--- src/rtl/legv8_ctrl_pkg.sv ---
// LEGv8 multicycle sequencer shared definitions: control-word layout,
// select encodings, instruction classes and FSM states.
package legv8_ctrl_pkg;

  localparam int CW_W = 34;

  localparam int CW_DA    = 0;
  localparam int CW_SA    = 5;
  localparam int CW_SB    = 10;
  localparam int CW_FS    = 15;
  localparam int CW_PS    = 20;
  localparam int CW_RW    = 22;
  localparam int CW_SIZE  = 23;
  localparam int CW_MW    = 25;
  localparam int CW_MR    = 26;
  localparam int CW_BSEL  = 27;
  localparam int CW_PCSEL = 28;
  localparam int CW_AS    = 29;
  localparam int CW_DS    = 30;
  localparam int CW_IL    = 32;
  localparam int CW_SL    = 33;

  localparam logic [1:0] PS_HOLD = 2'b00;
  localparam logic [1:0] PS_INC  = 2'b01;
  localparam logic [1:0] PS_BUS  = 2'b10;
  localparam logic [1:0] PS_ADD  = 2'b11;

  localparam logic [4:0] FS_AND   = 5'b00000;
  localparam logic [4:0] FS_ORR   = 5'b00100;
  localparam logic [4:0] FS_ADD   = 5'b01000;
  localparam logic [4:0] FS_SUB   = 5'b01001;
  localparam logic [4:0] FS_EOR   = 5'b01100;
  localparam logic [4:0] FS_PASSA = 5'b10000;
  localparam logic [4:0] FS_PASSB = 5'b10100;
  localparam logic [4:0] FS_MOVK  = 5'b11000;
  localparam logic [4:0] FS_MUL   = 5'b11100;

  localparam logic [1:0] DS_ALU = 2'b00;
  localparam logic [1:0] DS_MEM = 2'b01;
  localparam logic [1:0] DS_PC  = 2'b10;

  localparam logic [2:0] CS_ZF12    = 3'd0;
  localparam logic [2:0] CS_ZF16    = 3'd2;
  localparam logic [2:0] CS_MOVMASK = 3'd3;
  localparam logic [2:0] CS_SE26    = 3'd4;
  localparam logic [2:0] CS_SE19    = 3'd5;
  localparam logic [2:0] CS_SE9     = 3'd6;

  typedef struct packed {
    logic       sl;
    logic       il;
    logic [1:0] ds;
    logic       asel;
    logic       pcsel;
    logic       bsel;
    logic       mr;
    logic       mw;
    logic [1:0] size;
    logic       rw;
    logic [1:0] ps;
    logic [4:0] fs;
    logic [4:0] sb;
    logic [4:0] sa;
    logic [4:0] da;
  } cw_t;

  typedef enum logic [2:0] {
    CLS_DIMM,
    CLS_BR,
    CLS_MEM,
    CLS_DREG,
    CLS_ILL
  } cls_e;

  typedef enum logic [1:0] {
    ST_IF,
    ST_EX,
    ST_HALT
  } state_e;

  // flags is {V,C,N,Z}; odd codes below 14 invert the base test
  function automatic logic cond_ok(
    input logic [3:0] c,
    input logic [3:0] flags
  );
    logic v, cf, n, z, r;
    v  = flags[3];
    cf = flags[2];
    n  = flags[1];
    z  = flags[0];
    unique case (c[3:1])
      3'd0:    r = z;
      3'd1:    r = cf;
      3'd2:    r = n;
      3'd3:    r = v;
      3'd4:    r = cf & ~z;
      3'd5:    r = (n == v);
      3'd6:    r = ~z & (n == v);
      default: r = 1'b1;
    endcase
    return ((c[3:1] != 3'b111) && c[0]) ? ~r : r;
  endfunction

  function automatic logic [4:0] fs_logic(input logic [1:0] opc);
    logic [4:0] f;
    unique case (opc)
      2'b01:   f = FS_ORR;
      2'b10:   f = FS_EOR;
      default: f = FS_AND;
    endcase
    return f;
  endfunction

endpackage

--- src/rtl/legv8_class_decode.sv ---
// Instruction class, step count and per-step control word lookup.
// MUL decode only exists when LEGV8_SEQ_MUL_EN is defined.
module legv8_class_decode
  import legv8_ctrl_pkg::*;
#(
  parameter int NUM_EX_STATES = 4,
  parameter int MUL_LATENCY   = 3
) (
  input  logic [31:0] i_instr,
  input  logic [4:0]  i_status,
  input  logic [2:0]  i_step,
  output cls_e        o_cls,
  output logic [3:0]  o_steps,
  output logic        o_ill,
  output cw_t         o_cw,
  output logic [2:0]  o_const_sel
);

  logic [3:0] w_op;
  logic [4:0] w_rd, w_rn, w_rm;
  logic       w_dimm, w_br, w_mem, w_dreg;
  logic       w_imm_ar, w_imm_lg, w_imm_mov;
  logic       w_b, w_bl, w_bc, w_cb, w_brr;
  logic       w_ldur, w_stur;
  logic       w_r_ar, w_r_lg, w_mul;
  logic       w_dimm_ok, w_br_ok, w_mem_ok, w_dreg_ok;
  logic       w_unused;
  cls_e       w_cls;
  logic [3:0] w_n;
  cw_t        w_cw;
  logic [2:0] w_cs;

  assign w_op = i_instr[28:25];
  assign w_rd = i_instr[4:0];
  assign w_rn = i_instr[9:5];
  assign w_rm = i_instr[20:16];

  assign w_dimm = (w_op[3:1] == 3'b100);
  assign w_br   = (w_op[3:1] == 3'b101);
  assign w_mem  = w_op[2] & ~w_op[0];
  assign w_dreg = (w_op[2:0] == 3'b101);

  assign w_imm_ar  = (i_instr[25:23] == 3'b010);
  assign w_imm_lg  = (i_instr[25:23] == 3'b100);
  assign w_imm_mov = (i_instr[25:23] == 3'b101) & i_instr[30];

  assign w_b   = (i_instr[31:26] == 6'b000101);
  assign w_bl  = (i_instr[31:26] == 6'b100101);
  assign w_bc  = (i_instr[31:24] == 8'b01010100) & ~i_instr[4];
  assign w_cb  = (i_instr[31:25] == 7'b1011010);
  assign w_brr = (i_instr[31:21] == 11'b11010110000);

  assign w_ldur = (i_instr[31:21] == 11'b11111000010);
  assign w_stur = (i_instr[31:21] == 11'b11111000000);

  assign w_r_lg = (i_instr[28:24] == 5'b01010) & ~i_instr[21];
  assign w_r_ar = (i_instr[28:24] == 5'b01011) & ~i_instr[21];
`ifdef LEGV8_SEQ_MUL_EN
  assign w_mul = (i_instr[28:21] == 8'b11011000);
`else
  assign w_mul = 1'b0;
`endif

  assign w_dimm_ok = w_dimm & (w_imm_ar | w_imm_lg | w_imm_mov);
  assign w_br_ok   = w_br & (w_b | w_bl | w_bc | w_cb | w_brr);
  assign w_mem_ok  = w_mem & (w_ldur | w_stur);
  assign w_dreg_ok = w_dreg & (w_mul | w_r_ar | w_r_lg);

  // shift/amount bits go straight to the datapath, not to control
  assign w_unused = ^i_instr[15:10];

  // class lookup and control word for the current step
  always_comb begin
    w_cls = CLS_ILL;
    w_n   = 4'd1;
    w_cw  = '0;
    w_cs  = CS_ZF12;
    unique case (1'b1)
      w_dimm_ok: begin
        w_cls     = CLS_DIMM;
        w_cw.rw   = 1'b1;
        w_cw.bsel = 1'b1;
        w_cw.da   = w_rd;
        w_cw.sa   = w_rn;
        unique case (1'b1)
          w_imm_ar: begin
            w_cw.fs = i_instr[30] ? FS_SUB : FS_ADD;
            w_cw.sl = i_instr[29];
          end
          w_imm_lg: begin
            w_cw.fs = fs_logic(i_instr[30:29]);
            w_cw.sl = &i_instr[30:29];
          end
          default: begin
            w_cw.sa = w_rd;
            w_cw.fs = i_instr[29] ? FS_MOVK : FS_PASSB;
            w_cs    = i_instr[29] ? CS_MOVMASK : CS_ZF16;
          end
        endcase
      end
      w_br_ok: begin
        w_cls      = CLS_BR;
        w_cw.pcsel = 1'b1;
        unique case (1'b1)
          w_bl: begin
            w_n = 4'd2;
            if (i_step == 3'd0) begin
              w_cw.pcsel = 1'b0;
              w_cw.rw    = 1'b1;
              w_cw.da    = 5'd30;
              w_cw.ds    = DS_PC;
            end else begin
              w_cw.ps = PS_ADD;
              w_cs    = CS_SE26;
            end
          end
          w_b: begin
            w_cw.ps = PS_ADD;
            w_cs    = CS_SE26;
          end
          w_bc: begin
            w_cw.ps = cond_ok(i_instr[3:0], i_status[4:1])
                      ? PS_ADD : PS_HOLD;
            w_cs    = CS_SE19;
          end
          w_cb: begin
            w_cw.sa = w_rd;
            w_cw.fs = FS_PASSA;
            w_cw.ps = (i_instr[24] ^ i_status[0]) ? PS_ADD : PS_HOLD;
            w_cs    = CS_SE19;
          end
          default: begin
            w_cw.pcsel = 1'b0;
            w_cw.sa    = w_rn;
            w_cw.fs    = FS_PASSA;
            w_cw.ps    = PS_BUS;
          end
        endcase
      end
      w_mem_ok: begin
        w_cls     = CLS_MEM;
        w_cw.bsel = 1'b1;
        w_cw.sa   = w_rn;
        w_cw.fs   = FS_ADD;
        w_cw.size = 2'b11;
        w_cs      = CS_SE9;
        if (w_ldur) begin
          w_cw.mr = 1'b1;
          w_cw.rw = 1'b1;
          w_cw.da = w_rd;
          w_cw.ds = DS_MEM;
        end else begin
          w_cw.mw = 1'b1;
          w_cw.sb = w_rd;
        end
      end
      w_dreg_ok: begin
        w_cls   = CLS_DREG;
        w_cw.da = w_rd;
        w_cw.sa = w_rn;
        w_cw.sb = w_rm;
        unique case (1'b1)
          w_mul: begin
            w_n     = 4'(MUL_LATENCY);
            w_cw.fs = FS_MUL;
            w_cw.rw = (i_step == 3'(MUL_LATENCY - 1));
          end
          w_r_ar: begin
            w_cw.rw = 1'b1;
            w_cw.fs = i_instr[30] ? FS_SUB : FS_ADD;
            w_cw.sl = i_instr[29];
          end
          default: begin
            w_cw.rw = 1'b1;
            w_cw.fs = fs_logic(i_instr[30:29]);
            w_cw.sl = &i_instr[30:29];
          end
        endcase
      end
      default: begin
        w_cls = CLS_ILL;
      end
    endcase
  end

  assign o_cls       = w_cls;
  assign o_steps     = w_n;
  assign o_ill       = (w_cls == CLS_ILL) ||
                       (w_n > 4'(NUM_EX_STATES));
  assign o_cw        = w_cw;
  assign o_const_sel = w_cs;

endmodule

--- src/rtl/legv8_multicycle_sequencer.sv ---
// LEGv8 multicycle control FSM: IF, variable-length EX, sticky HALT.
// Optional MUL decode is enabled by defining LEGV8_SEQ_MUL_EN.
module legv8_multicycle_sequencer
  import legv8_ctrl_pkg::*;
#(
  parameter int CW_LEN        = 34,
  parameter int NUM_EX_STATES = 4,
  parameter int MUL_LATENCY   = 3
) (
  input  logic              clock,
  input  logic              reset,
  input  logic [31:0]       instruction,
  input  logic [4:0]        status,
  input  logic              mem_ready,
  output logic [CW_LEN-1:0] control_word,
  output logic [2:0]        const_sel,
  output logic [2:0]        ex_step,
  output logic              in_fetch,
  output logic              halted
);

  state_e          r_state, w_state_nxt;
  logic [2:0]      r_step, w_step_nxt;
  cls_e            w_dec_cls;
  logic [3:0]      w_dec_steps;
  logic [3:0]      w_last_idx;
  logic            w_dec_ill;
  cw_t             w_dec_cw;
  logic [2:0]      w_dec_cs;
  logic            w_wait, w_last;
  logic [CW_W-1:0] w_word;
  logic [2:0]      w_cs;

  legv8_class_decode #(
    .NUM_EX_STATES (NUM_EX_STATES),
    .MUL_LATENCY   (MUL_LATENCY)
  ) u_dec (
    .i_instr     (instruction),
    .i_status    (status),
    .i_step      (r_step),
    .o_cls       (w_dec_cls),
    .o_steps     (w_dec_steps),
    .o_ill       (w_dec_ill),
    .o_cw        (w_dec_cw),
    .o_const_sel (w_dec_cs)
  );

  assign w_wait     = (w_dec_cls == CLS_MEM) && !mem_ready;
  assign w_last_idx = w_dec_steps - 4'd1;
  assign w_last     = ({1'b0, r_step} == w_last_idx);

  // state and step register; reset aborts straight back to IF
  always_ff @(posedge clock or negedge reset) begin
    if (!reset) begin
      r_state <= ST_IF;
      r_step  <= '0;
    end else begin
      r_state <= w_state_nxt;
      r_step  <= w_step_nxt;
    end
  end

  // next state and the control word for the current cycle
  always_comb begin
    w_state_nxt = r_state;
    w_step_nxt  = r_step;
    w_word      = '0;
    w_cs        = CS_ZF12;
    unique case (r_state)
      ST_IF: begin
        w_word[CW_MR]      = 1'b1;
        w_word[CW_IL]      = mem_ready;
        w_word[CW_PS +: 2] = mem_ready ? PS_INC : PS_HOLD;
        w_step_nxt         = '0;
        if (mem_ready) begin
          w_state_nxt = ST_EX;
        end
      end
      ST_EX: begin
        if (w_dec_ill) begin
          w_state_nxt = ST_HALT;
          w_step_nxt  = '0;
        end else begin
          w_word = w_dec_cw;
          w_cs   = w_dec_cs;
          if (w_wait) begin
            w_word[CW_RW]      = 1'b0;
            w_word[CW_PS +: 2] = PS_HOLD;
          end else if (w_last) begin
            w_state_nxt = ST_IF;
            w_step_nxt  = '0;
          end else begin
            w_step_nxt = r_step + 3'd1;
          end
        end
      end
      ST_HALT: begin
        w_step_nxt = '0;
      end
      default: begin
        w_state_nxt = ST_HALT;
        w_step_nxt  = '0;
      end
    endcase
  end

  assign control_word = reset ? CW_LEN'(w_word) : '0;
  assign const_sel    = reset ? w_cs : 3'd0;
  assign ex_step      = (reset && r_state == ST_EX) ? r_step : 3'd0;
  assign in_fetch     = reset && (r_state == ST_IF);
  assign halted       = reset && (r_state == ST_HALT);

endmodule

--- config.mk ---
export PLATFORM = ihp-sg13g2
export DESIGN_NAME = legv8_multicycle_sequencer
export DESIGN_NICKNAME = d
export VERILOG_FILES = /design/src/rtl/legv8_ctrl_pkg.sv /design/src/rtl/legv8_class_decode.sv /design/src/rtl/legv8_multicycle_sequencer.sv
export SDC_FILE = /design/constraint.sdc
export NUM_CORES = 1
export LEC_CHECK = 0
export BUFFER_PORTS_ARGS = -buffer_cell sg13g2_buf_2
export CAP_MARGIN = 5
export CORE_MARGIN = 25
export CORE_UTILIZATION = 45
export CTS_CLUSTER_SIZE = 5
export DETAILED_ROUTE_END_ITERATION = 10
export PLACE_DENSITY = 0.86
export SYNTH_ARGS = -nofsm -noshare
export SYNTH_HDL_FRONTEND = slang
export SYNTH_HIERARCHICAL = 1
export SYNTH_SLANG_ARGS = --single-unit
--- constraint.sdc ---
create_clock -name clock -period 1.75 [get_ports clock]
set_clock_uncertainty 0.2 [all_clocks]
set_input_delay 0.0875 -clock clock [delete_from_list [all_inputs] [get_ports clock]]
set_output_delay 0.0875 -clock clock [all_outputs]
set_load 0.1 [all_outputs]
## Word-level counts from Yosys, hierarchy flattened

Cells that the tools add are included.

- Add/sub/neg operators: 2
- Multipliers: 0
- Div/mod/pow operators: 0
- $lt $le $gt $ge: 1
- Eq/ne operators: 33
- Shift-type cells: 0
- Multiplexer cells: 73
- Bitwise operators: 26
- Reductions and logical operators: 18

Operators by type and width:

| operator | number |
|---|---|
| $mux 34 | 2 |
| $mux 5 | 8 |
| $pmux 10 s4 | 1 |
| $eq 11x11->1 const B | 3 |
| $mux 3 | 11 |
| $pmux 5 s2 | 3 |
| $eq 3x3->1 const B | 9 |
| $mux 2 | 11 |
| $mux 20 | 1 |
| $pmux 5 s4 | 1 |
| $pmux 3 s3 | 2 |
| $mux 1 | 16 |
| $mux 4 | 4 |
| $eq 3x2->1 const B | 4 |
| $pmux 3 s4 | 1 |
| $and 1x1->1 | 11 |
| $eq 5x4->1 const B | 2 |
| $pmux 1 s2 | 5 |
| $eq 8x7->1 const B | 1 |
| $or 1x1->1 | 8 |
| $pmux 2 s2 | 2 |
| $pmux 2 s4 | 1 |
| $pmux 4 s2 | 1 |
| $reduce_or 2->1 | 4 |
| other kinds (27) | 41 |

- Bits in registers: 5
- Bits in latches: 0
- RAM bits: 0
- Bits in read-only memories: 0
- Input port bits: 40
- Output and inout bits: 42
- Word-level logic and storage cells: 155
- Memories: 0

## Logic depth before layout (Yosys ltp)

Gate-level depths: netlist of the first run.

- Depth after elaboration: 16
- Mapped depth: 13
- Gate-level depth less buffers: 10

## By module

The synthesis of the first run kept the hierarchy.

By module, submodules not included:

| module | times used | cells an instance | area each (um2) | seq. area each (um2) |
|---|---|---|---|---|
| legv8_class_decode | 1 | 137 | 1375.0 | 0.0 |
| legv8_multicycle_sequencer | 1 | 93 | 1128.5 | 244.9 |

## Worst setup path before layout of the first run

No wires, ideal clock.

- Path type: in2out
- Start: in instruction[24]
- End: out control_word[20]
- Arrival time: 1680 ps
- Required time: 1462 ps
- Setup slack: -217 ps
- Stages: 12
- Path buffers: 2
- Cells stage by stage: buf_4 -> nor4_1 -> a22oi_1 -> nor2_1 -> a21oi_1 -> o21ai_1 -> nor2_1 -> buf_1 -> nor4_2 -> nor3_1 -> nand2_1 -> nand2_1

- Elaborated cells on any way between the ends: 39
- Those cells by class: order compare (1); eq/ne (11); mux (9); bitwise (16); reduce/logical (2)

RTL lines:

| element | line | RTL |
|---|---|---|
| start: declaration | legv8_multicycle_sequencer.sv:12 | `input logic [31:0] instruction,` |
| $eq 8x7->1 | legv8_class_decode.sv:49 | `assign w_bc = (i_instr[31:24] == 8'b01010100) & ~i_instr[4];` |
| $and 1x1->1 | legv8_class_decode.sv:49 |  |
| $or 1x1->1 (3 in series) | legv8_class_decode.sv:65 | `assign w_br_ok = w_br & (w_b \| w_bl \| w_bc \| w_cb \| w_brr);` |
| $and 1x1->1 | legv8_class_decode.sv:65 |  |
| $pmux 3 s4 (*) | legv8_class_decode.sv:78 | `unique case (1'b1)` |
| via w_dec_cls[0] | legv8_multicycle_sequencer.sv:24 | `cls_e w_dec_cls;` |
| $eq 3x3->1 (*) | legv8_class_decode.sv:188 | `assign o_ill = (w_cls == CLS_ILL) \|\|` |
| $logic_or 1x1->1 (*) | legv8_class_decode.sv:188 |  |
| via w_dec_ill | legv8_multicycle_sequencer.sv:27 | `logic w_dec_ill;` |
| $mux 34 (*) | legv8_multicycle_sequencer.sv:80 | `if (w_dec_ill) begin` |
| $pmux 2 s2 (*) | legv8_multicycle_sequencer.sv:69 | `unique case (r_state)` |
| $mux 34 (*) | legv8_multicycle_sequencer.sv:107 | `assign control_word = reset ? CW_LEN'(w_word) : '0;` |
| end: declaration | legv8_multicycle_sequencer.sv:15 | `output logic [CW_LEN-1:0] control_word,` |

Mark *: on every way through the listed nets, which the timed path passes. The rest lies on a longest branch.

## Final worst setup path of the first run

- Start: in instruction[25]
- End: out control_word[25]

- Cells in the longest elaborated chain, start to end: 12
- Elaborated cells on any way between the ends: 38
- Those cells by class: order compare (1); eq/ne (12); mux (7); bitwise (17); reduce/logical (1)

Ends and longest elaborated chain:

| element | line |
|---|---|
| $eq 8x7->1 | legv8_class_decode.sv:49 |
| $and 1x1->1 | legv8_class_decode.sv:49 |
| $or 1x1->1 (3 in series) | legv8_class_decode.sv:65 |
| $and 1x1->1 | legv8_class_decode.sv:65 |
| $mux 4 or $pmux 3 s4 (tied branches) | legv8_class_decode.sv:78 |
| $gt 4x3->1 or $eq 3x3->1 (tied branches) | legv8_class_decode.sv:189, legv8_class_decode.sv:188 |
| $logic_or 1x1->1 (*) | legv8_class_decode.sv:188 |
| via w_dec_ill | legv8_multicycle_sequencer.sv:27 |
| $mux 34 (*) | legv8_multicycle_sequencer.sv:80 |
| $mux 4 (*) | legv8_multicycle_sequencer.sv:69 |
| $mux 34 (*) | legv8_multicycle_sequencer.sv:107 |

Marked as above.

==> impl_metrics.py, run 1 <==
metrics = {
    "floorplan": {
        "tapCellCount": 0,
        "die_w_um": 124.6,
        "die_h_um": 124.6,
        "dieArea_um2": 15520,
        "boundaryPins": 82,
        "coreArea_um2": 5309,
        "num_rows": 19,
        "start_util_pct": 47.16,
    },
    "clock_tree": {
        "cts_tree": "done",
        "cts_root_buf": "buf_4",
        "clkSinkCount": 5,
        "clkSlewWorstSetupHoldPaths_ns": 0.03,
        "cts_max_path_buffers": 2,
        "numCtsBuffers": 3,
        "clock_latency_ns": 0.16,
        "h-tree-depth": 1,
    },
    "drt": {
        "first_pass_iters": 4,
        "postRouteAntennaNets": 0,
        "via_per_inst": 7.094,
        "wl_metal4_um": 2377,
        "vias": 2426,
        "totalWireLength_um": 12970,
        "dr.first_iter.drc_count": 327,
        "drc": 0,
        "wl_metal3_um": 4405,
        "routed.top_layer": "Metal5",
        "post_drt_wl_per_cell_um": 37.91,
        "wl_metal2_um": 6171,
    },
    "sta": {
        "period_needed_ns": 1.861,
        "fin_crit_sh_pct": 106.3,
        "rsz0062_at_grt": "yes",
        "drv_slew": 0,
        "layout_setup_ws_ns": -0.1105,
        "max_slew.worst_pin.slew_ns": 0.4370,
        "timing.fmax_ghz": 0.5375,
        "setup_violations": 38,
        "relSlewSlack_pct": 82.57,
        "drv_fanout": 0,
        "hold_viol_final": 0,
    },
    "synth": {
        "synth_ff_type": "dfrbpq_1",
        "synth_top_cell_area_share_pct": 16.67,
        "ys_seq_elements": 5,
        "synthDistinctLibCells": 39,
        "yosys_warnings": 4,
        "syn_area_per_cell_um2": 10.89,
        "ys_top_cells_by_area": "and2_1 17%, dfrbpq_1 9.8%, a21o_1 6.6%",
        "syn_inst": 230,
        "synth.most_common_cell": "and2_1",
        "yosysTopAreaCell": "and2_1",
        "synth_commonest_cells": "46 x and2_1, 16 x inv_1, 16 x nand2_1",
        "ys_seq_area_share_pct": 9.784,
        "syn_area_um2": 2504,
    },
    "global_routing": {
        "antenna_found_initial": 0,
        "gr-usage-all-layers_pct": 9.083,
        "grt_start_max_net_pins": 9,
        "first_global_vias": 2029,
        "grt_first_pass_wirelength_um": 15630,
        "gr-total-overflow": 0,
    },
    "min_path": {
        "hold_class": "flip-flop to flip-flop",
        "min_delay_path_depth": 1,
    },
    "critical_path": {
        "cp.arrival_ns": 1.57,
        "startpoint": "instruction[25]",
        "worstRegToRegCells": 6,
        "worstReg2RegStart": "r_state[0]$_DFFE_PN0P_",
        "cp_max_fo": 8,
        "endpoint_kind": "primary output",
        "crit_required_ns": 1.46,
        "r2r_end": "r_step[0]$_DFFE_PN0P_",
        "reg2reg_slack_ns": 0.40,
        "critPathLaunchType": "primary input",
        "critPathCapture": "control_word[25]",
        "criticalPathCategory": "primary input to primary output",
    },
    "final_layout": {
        "final_cells": 342,
        "fin_area_um2": 4990,
        "antennaDiodeCount": 0,
        "area_growth_pct": 99.28,
        "fin_nets": 383,
        "layout-drive-gt1-share_pct": 45.32,
    },
    "place": {
        "gp_congestion": 0.5981,
        "port-buffer-count": 73,
        "place_hpwl_um": 8393,
        "place_inst": 319,
        "place_area_um2": 4451,
    },
    "power": {
        "internal_power_uw": 317.4,
        "combPwrFrac_pct": 45.3,
        "power_density_nw_per_um2": 95.12,
        "power_uw": 474.6,
        "pwr-share-clk_pct": 20.5,
        "power.switching_uw": 157.1,
        "pwr-share-seq_pct": 34.2,
        "p_leak_nw": 114.5,
        "peakVddDrop_mv": 0.8086,
        "switching_share_pct": 33.10,
    },
    "run": {
        "cap_violations": 0,
    },
    "run_status": {
        "outcome": "finished with violations",
        "violations": "negative setup slack",
    },
}
## layer usage
| metal | vias to the layer above | track usage (%) |
|---|---|---|
| Metal5 | - | 0 |
| Metal3 | 292 | 10.94 |
| Metal4 | 4 | 1.453 |
| Metal1 | 985 | - |
| Metal2 | 1145 | 25.95 |
## critical path, cell delays in order
cell and delay (ns):
buf_2 0.08, buf_2 0.13, nor2_1 0.10, a22oi_1 0.09, nand2b_1 0.17, nand2_2 0.08, nor2_1 0.07, nand2b_2 0.15
nor2_2 0.12, buf_2 0.14, buf_8 0.09, and2_2 0.14, buf_16 0.10
## cell type report
type	instances	area, µm²
Clock buffer	3	43.55
Clock inverter	1	5.443
Fill cell	103	319.3
Inverter	18	107.1
Multi-Input combinational cell	189	2029
Sequential cell	5	244.9
Tie cell	5	36.29
Timing Repair Buffer	121	2524
## power by group through the flow
stage / logic (mW) / clock network, mW / registers, mW
finish: 0.215 / 0.0972 / 0.162
global route: 0.226 / 0.103 / 0.163
CTS: 0.186 / 0.0943 / 0.162
detailed placement: 0.174 / 0 / 0.164
global placement: 0.163 / 0 / 0.163
floorplan: 0.105 / 0 / 0.163
## worst min path at each step
stage,from,endpoint,slack (ns)
3_5_place_dp,r_state[1]$_DFFE_PN0P_,r_state[1]$_DFFE_PN0P_,0.10
5_1_grt,r_state[1]$_DFFE_PN0P_,r_state[1]$_DFFE_PN0P_,0.13
3_3_place_gp,r_state[1]$_DFFE_PN0P_,r_state[1]$_DFFE_PN0P_,0.1
4_1_cts,r_state[1]$_DFFE_PN0P_,r_state[1]$_DFFE_PN0P_,0.11
2_1_floorplan,reset,r_state[0]$_DFFE_PN0P_,-0.02
6_report,r_state[1]$_DFFE_PN0P_,r_state[1]$_DFFE_PN0P_,0.11
## registers in the layout (all words and copies together) (netlist names)
| register | flops |
|---|---|
| r_step | 3 |
| r_state | 2 |
## cells in the final DEF (no fill, tap or decap), drive strengths merged, types with 6 or more instances in the layout
master and n:
buf 122, and2 46, inv 19, nand2 19, nor2b 16, a21o 13, nor2 12, nor3 10
nand3 9, o21ai 9, a22oi 9, a21oi 9, nand2b 7, nor4 6
## stage by stage
step	setup TNS, ns	setup slack [ns]	util [%]	hold slack (ns)
2_1_floorplan	-2.815	-0.09666	-	-0.01549
3_3_place_gp	0	0.02423	83.83	0.09954
3_5_place_dp	-5.482	-0.2293	83.83	0.1023
4_1_cts	-0.004080	-0.001386	88.55	0.1114
5_1_grt	-5.311	-0.1809	93.99	0.1342
6_report	-2.366	-0.1105	93.99	0.1132
## timing repair
action                                  CTS  global route
hold buffers                              2             0
endpoints found under the setup margin   36            38
endpoints found under the hold margin     6             0
gates resized for setup                  10            51
setup buffers                            14             8
pin swaps                                 6            23
## cells by family after synthesis
logic type,Yosys count,synth area share (%)
AO/OA/AOI/OAI,42,18.39
XOR/XNOR,6,3.479
buffers and inverters,35,13.63
flip-flops,5,9.784
multiplexers,4,2.899
other,1,0.2899
AND/OR/NAND/NOR,137,51.53
Note: power is estimated with default switching activity, not from simulation.
==> run 2, diff against run 1 <==
--- a/config.mk
+++ b/config.mk
@@ -7,7 +7,7 @@
 export LEC_CHECK = 0
 export BUFFER_PORTS_ARGS = -buffer_cell sg13g2_buf_2
 export CAP_MARGIN = 5
-export CORE_MARGIN = 25
+export CORE_MARGIN = 20
 export CORE_UTILIZATION = 45
 export CTS_CLUSTER_SIZE = 5
 export DETAILED_ROUTE_END_ITERATION = 10
==> run 2 against run 1 <==
  * The run still ends with negative setup slack unresolved
  * Wire length down 17%
  * Sequential share of layout area up 0.15 points
  * Global-route usage up 0.41 points
  * Sequential power about the same
  * Critical endpoint is now control_word[31]
==> impl_metrics.py, run 2 (synthesized netlist as in run 1, its figures left out) <==
metrics = {
    "run_status": {
        "outcome": "finished with violations",
        "violations": "negative setup slack",
    },
    "drt": {
        "via_per_inst": 6.732,
        "drc": 0,
        "dr.first_iter.drc_count": 295,
        "post_drt_wl_per_cell_um": 32.15,
        "postRouteAntennaNets": 0,
        "vias": 2262,
        "first_pass_iters": 4,
        "totalWireLength_um": 10800,
    },
    "clock_tree": {
        "numCtsBuffers": 3,
        "h-tree-depth": 1,
        "clock_latency_ns": 0.16,
        "cts_tree": "done",
        "clkSlewWorstSetupHoldPaths_ns": 0.03,
        "cts_root_buf": "buf_4",
        "clkSinkCount": 5,
        "cts_max_path_buffers": 2,
    },
    "critical_path": {
        "criticalPathCategory": "primary input to primary output",
        "endpoint_kind": "primary output",
        "cp.arrival_ns": 1.54,
        "critPathLaunchType": "primary input",
        "cp_max_fo": 8,
        "crit_required_ns": 1.46,
    },
    "place": {
        "port-buffer-count": 73,
        "place_hpwl_um": 7738,
        "gp_congestion": 0.5847,
        "place_area_um2": 4453,
        "preCtsSetupSlack_ns": -0.1709,
    },
    "power": {
        "switching_share_pct": 31.85,
        "pwr-share-clk_pct": 20.6,
        "p_leak_nw": 120.9,
        "peakVddDrop_mv": 1.138,
        "internal_power_uw": 308.9,
        "power.switching_uw": 144.4,
        "combPwrFrac_pct": 43.6,
        "power_uw": 453.5,
        "pwr-share-seq_pct": 35.8,
        "power_density_nw_per_um2": 93.71,
    },
    "sta": {
        "drv_slew": 0,
        "setup_violations": 29,
        "max_slew.worst_pin.slew_ns": 0.4211,
        "period_needed_ns": 1.823,
        "hold_viol_final": 0,
        "drv_fanout": 0,
        "relSlewSlack_pct": 83.20,
        "layout_setup_ws_ns": -0.07317,
        "fin_crit_sh_pct": 104.2,
        "timing.fmax_ghz": 0.5485,
        "rsz0062_at_grt": "yes",
    },
    "global_routing": {
        "gr-usage-all-layers_pct": 9.498,
        "grt_first_pass_wirelength_um": 13530,
        "first_global_vias": 1869,
        "gr-total-overflow": 0,
        "grt_start_max_net_pins": 9,
        "antenna_found_initial": 0,
    },
    "floorplan": {
        "num_rows": 19,
        "die_w_um": 114.6,
        "die_h_um": 114.6,
        "coreArea_um2": 5343,
        "tapCellCount": 0,
        "start_util_pct": 46.86,
        "boundaryPins": 82,
        "dieArea_um2": 13130,
    },
    "final_layout": {
        "antennaDiodeCount": 0,
        "final_common_cell": "buf_2",
        "largest_register": "r_step",
        "fin_area_um2": 4839,
        "area_growth_pct": 93.26,
        "fin_nets": 377,
        "largest_reg_flops": 3,
        "layout-drive-gt1-share_pct": 41.67,
        "reg_top3": "r_step: 3 flops, r_state: 2 flops",
        "final_cell_mix": "38 x buf_2, 35 x buf_16, 30 x buf_1",
    },
    "min_path": {
        "hold_class": "flip-flop to flip-flop",
    },
    "run": {
        "cap_violations": 0,
    },
}
## run 2: path summary, 6_finish.rpt
| path | start | to | slack [ns] | cells after the start |
|---|---|---|---|---|
| min | r_state[1]$_DFFE_PN0P_ | r_state[1]$_DFFE_PN0P_ | 0.11 | 1 |
| min in group asynchronous | reset | r_step[1]$_DFFE_PN0P_ | 0.33 | 2 |
| max in group asynchronous | reset | r_state[1]$_DFFE_PN0P_ | 1.00 | 2 |
| max reg2reg | r_state[0]$_DFFE_PN0P_ | r_step[0]$_DFFE_PN0P_ | 0.44 | 6 |
| max | instruction[4] | control_word[31] | -0.07 | 13 |
| min reg2reg | r_state[1]$_DFFE_PN0P_ | r_state[1]$_DFFE_PN0P_ | 0.11 | 1 |
## run 2: layout make-up
class,count,area [µm²]
inverter,18,105.2
sequential,5,244.9
fill,125,504.4
timing repair buffer,115,2391
clock inverter,1,5.443
clock buffer,3,43.55
tie,5,36.29
multi-input combinational,189,2012
## run 2: repair_timing
action / CTS / global route
setup buffers: 4 / 9
hold endpoints to repair: 6 / 0
gates resized for setup: 8 / 38
pin swaps: 6 / 14
endpoints found under the setup margin: 34 / 38
hold buffers: 2 / 0
## run 2: metrics by stage
stage	utilization, %	cells	hold slack [ns]	TNS, ns
floorplan	-	234	-0.01549	-2.815
global placement	83.33	317	0.09894	0
detailed placement	83.33	317	0.1091	-3.496
CTS	85.87	327	0.1164	0
global route	90.56	336	0.1352	-4.119
finish	90.56	336	0.1138	-1.091
## run 2: critical path, cell delays in order
cell and delay [ns]:
buf_16 0.06, nor4_2 0.18, a22oi_1 0.13, nor2_1 0.09, a21oi_1 0.05, o21ai_1 0.17, nor2_2 0.08, nand2b_2 0.14
nor2_2 0.10, buf_8 0.11, buf_1 0.09, and2_2 0.14, buf_16 0.10
## run 2: power by group through the flow
stage          Sequential, mW  Clock [mW]  Combinational, mW
3_5_place_dp            0.164           0              0.172
6_report                0.162      0.0935              0.198
4_1_cts                 0.162      0.0940              0.177
5_1_grt                 0.163      0.0989              0.209
2_1_floorplan           0.163           0              0.105
3_3_place_gp            0.163           0              0.162
## run 2: layer usage
metal / global-route usage, % / vias to the layer above / part of all wire, % / wire length (µm)
Metal1: - / 972 / - / -
Metal2: 28.76 / 1014 / 49 / 5267
Metal3: 10.92 / 270 / 33 / 3583
Metal4: 0.7499 / 6 / 18 / 1912
Metal5: 0 / - / 0.36 / 39
==> run 3, diff against run 2 <==
--- a/config.mk
+++ b/config.mk
@@ -11,7 +11,8 @@
 export CORE_UTILIZATION = 45
 export CTS_CLUSTER_SIZE = 5
 export DETAILED_ROUTE_END_ITERATION = 10
-export PLACE_DENSITY = 0.86
+export MAX_ROUTING_LAYER = Metal4
+export PLACE_DENSITY = 0.79
 export SYNTH_ARGS = -nofsm -noshare
 export SYNTH_HDL_FRONTEND = slang
 export SYNTH_HIERARCHICAL = 1
==> run 3 against run 2 <==
  * Die area did not move
  * Register-to-register slack improved by 0.10 ns
  * Highest routed layer is now Metal4
  * Sequential power about the same
  * Via count rose by 1.6%
  * Clock power rose by 2%
  * Critical path depth unchanged
  * Largest power group unchanged
  * First-iteration DRC count down 25%
  * Fmax up 1.2%
  * Final cell count up 0.60%
  * The flow still finishes with violations (negative setup slack)
  * Sequential share of layout area decreased by 0.16 points
  * Wire length increased by 0.40%
  * Total power grew 1.7%
==> impl_metrics.py, run 3 (synthesized netlist as in run 1, its figures left out) <==
metrics = {
    "run": {
        "cap_violations": 0,
    },
    "sta": {
        "timing.fmax_ghz": 0.5553,
        "worst_hold_slack_ns": 0.1099,
        "fin_crit_sh_pct": 102.9,
        "drv_fanout": 0,
        "hold_viol_final": 0,
        "tns_ns": -0.9582,
        "layout_setup_ws_ns": -0.05080,
        "max_slew.worst_pin.slew_ns": 0.4387,
        "drv_slew": 0,
        "relSlewSlack_pct": 82.50,
        "rsz0062_at_grt": "yes",
        "setup_violations": 36,
        "period_needed_ns": 1.801,
    },
    "final_layout": {
        "largest_reg_flops": 3,
        "area_growth_pct": 99.64,
        "final_cell_mix": "37 x buf_2, 37 x buf_16, 32 x and2_2",
        "antennaDiodeCount": 0,
        "reg_top3": "r_step: 3 flops, r_state: 2 flops",
        "layout-drive-gt1-share_pct": 44.08,
        "final.fill_count": 82,
        "fin_nets": 379,
        "largest_register": "r_step",
    },
    "floorplan": {
        "boundaryPins": 82,
        "tapCellCount": 0,
        "num_rows": 19,
        "start_util_pct": 46.86,
        "coreArea_um2": 5343,
        "die_w_um": 114.6,
        "dieArea_um2": 13130,
        "die_h_um": 114.6,
    },
    "drt": {
        "totalWireLength_um": 10850,
        "vias": 2298,
        "drc": 0,
        "postRouteAntennaNets": 0,
        "post_drt_wl_per_cell_um": 32.09,
        "first_pass_iters": 7,
        "via_per_inst": 6.799,
        "dr.first_iter.drc_count": 222,
    },
    "min_path": {
        "hold_class": "flip-flop to flip-flop",
        "hp-start": "r_state[1]$_DFFE_PN0P_",
        "min_to": "r_state[1]$_DFFE_PN0P_",
        "min_delay_path_depth": 1,
    },
    "clock_tree": {
        "cts_tree": "done",
        "clkSinkCount": 5,
        "clock_latency_ns": 0.16,
        "cts_max_path_buffers": 2,
        "cts_root_buf": "buf_4",
        "clkSlewWorstSetupHoldPaths_ns": 0.03,
        "h-tree-depth": 1,
        "numCtsBuffers": 3,
    },
    "critical_path": {
        "max_stage_delay_ns": 0.18,
        "criticalPathCategory": "primary input to primary output",
        "endpoint_kind": "primary output",
        "cp_cell_sequence": "buf_16, nor4_2, a22oi_1, nor2_1, a21oi_1, o21ai_1, nor2_2, nand2b_2, nor2_2, buf_8, buf_8, a21o_1, buf_16",
        "reg2reg_slack_ns": 0.54,
        "worstReg2RegStart": "r_state[0]$_DFFE_PN0P_",
        "crit_required_ns": 1.46,
        "cp.arrival_ns": 1.51,
        "cp_max_fo": 5,
        "worstRegToRegCells": 4,
        "critPathLaunchType": "primary input",
        "r2r_end": "r_step[2]$_DFFE_PN0P_",
        "slowest_stage": "o21ai_1",
    },
    "global_routing": {
        "grt_start_max_net_pins": 9,
        "gr-usage-all-layers_pct": 13.29,
        "grt_first_pass_wirelength_um": 13750,
        "first_global_vias": 1931,
        "antenna_found_initial": 0,
        "gr-total-overflow": 0,
    },
    "run_status": {
        "outcome": "finished with violations",
        "violations": "negative setup slack",
    },
    "power": {
        "p_leak_nw": 122.6,
        "peakVddDrop_mv": 0.8887,
        "power_density_nw_per_um2": 92.26,
    },
    "place": {
        "gp_congestion": 0.7437,
        "port-buffer-count": 73,
        "place_hpwl_um": 7496,
    },
}
[run 3: changes by cell type in the layout (fill, tap and decap cells not counted), sizes merged]
cell	before	now
buf	116	118
[run 3: how the worst max path moves through the flow]
| stage | startpoint | to | slack (ns) | cells past startpoint |
|---|---|---|---|---|
| 5_1_grt | instruction[4] | control_word[26] | -0.13 | 13 |
| 4_1_cts | instruction[29] | control_word[19] | 0.002 | 13 |
| 3_5_place_dp | instruction[29] | control_word[1] | -0.09 | 12 |
| 6_report | instruction[4] | control_word[26] | -0.05 | 13 |
| 3_3_place_gp | instruction[29] | control_word[12] | -0.03 | 12 |
| 2_1_floorplan | instruction[24] | const_sel[0] | -0.1 | 11 |
[run 3: cell type report]
| type | instances | area [µm²] | area share [%] |
|---|---|---|---|
| Clock buffer | 3 | 43.55 | 0.8711 |
| Clock inverter | 1 | 5.443 | 0.1089 |
| Inverter | 18 | 107.1 | 2.142 |
| Multi-Input combinational cell | 189 | 2014 | 40.29 |
| Sequential cell | 5 | 244.9 | 4.900 |
| Tie cell | 5 | 36.29 | 0.7260 |
| Timing Repair Buffer | 117 | 2547 | 50.96 |
[run 3: power breakdown]
part           switching (mW)  internal, mW
Sequential            0.00290         0.159
Combinational           0.113        0.0905
Clock                  0.0313        0.0641
[run 3: layer usage]
metal | wire length (µm) | global-route usage [%] | share of wire [%] | vias up
Metal1 | - | - | - | 976
Metal2 | 5370 | 28.08 | 50 | 1062
Metal3 | 3997 | 11.71 | 37 | 260
Metal4 | 1477 | 0.5999 | 14 | 0
Metal5 | 0 | - | 0 | -
[run 3: worst max-delay path, delay by kind of cell]
family,cells,cell delay [ns]
compound gates,4,0.49
buf+inv,4,0.36
simple gates,5,0.58
[run 3: per-stage QoR]
| stage | std cells | power, mW | setup WS (ns) | instance area, µm² | util, % |
|---|---|---|---|---|---|
| floorplan | 234 | 0.2680 | -0.09666 | 2540 | - |
| global placement | 324 | 0.3275 | -0.02826 | 4456 | 83.40 |
| detailed placement | 324 | 0.3350 | -0.09438 | 4456 | 83.40 |
| CTS | 332 | 0.4328 | 0.001960 | 4627 | 86.59 |
| global route | 338 | 0.4787 | -0.1267 | 4999 | 93.55 |
| finish | 338 | 0.4612 | -0.05080 | 4999 | 93.55 |
[run 3: timing repair]
item / 4_1_cts / 5_1_grt
setup buffers: 3 / 6
setup endpoints to repair: 34 / 36
endpoints found under the hold margin: 6 / 0
hold buffers: 2 / 0
pin swaps: 2 / 24
gates resized for setup: 14 / 52
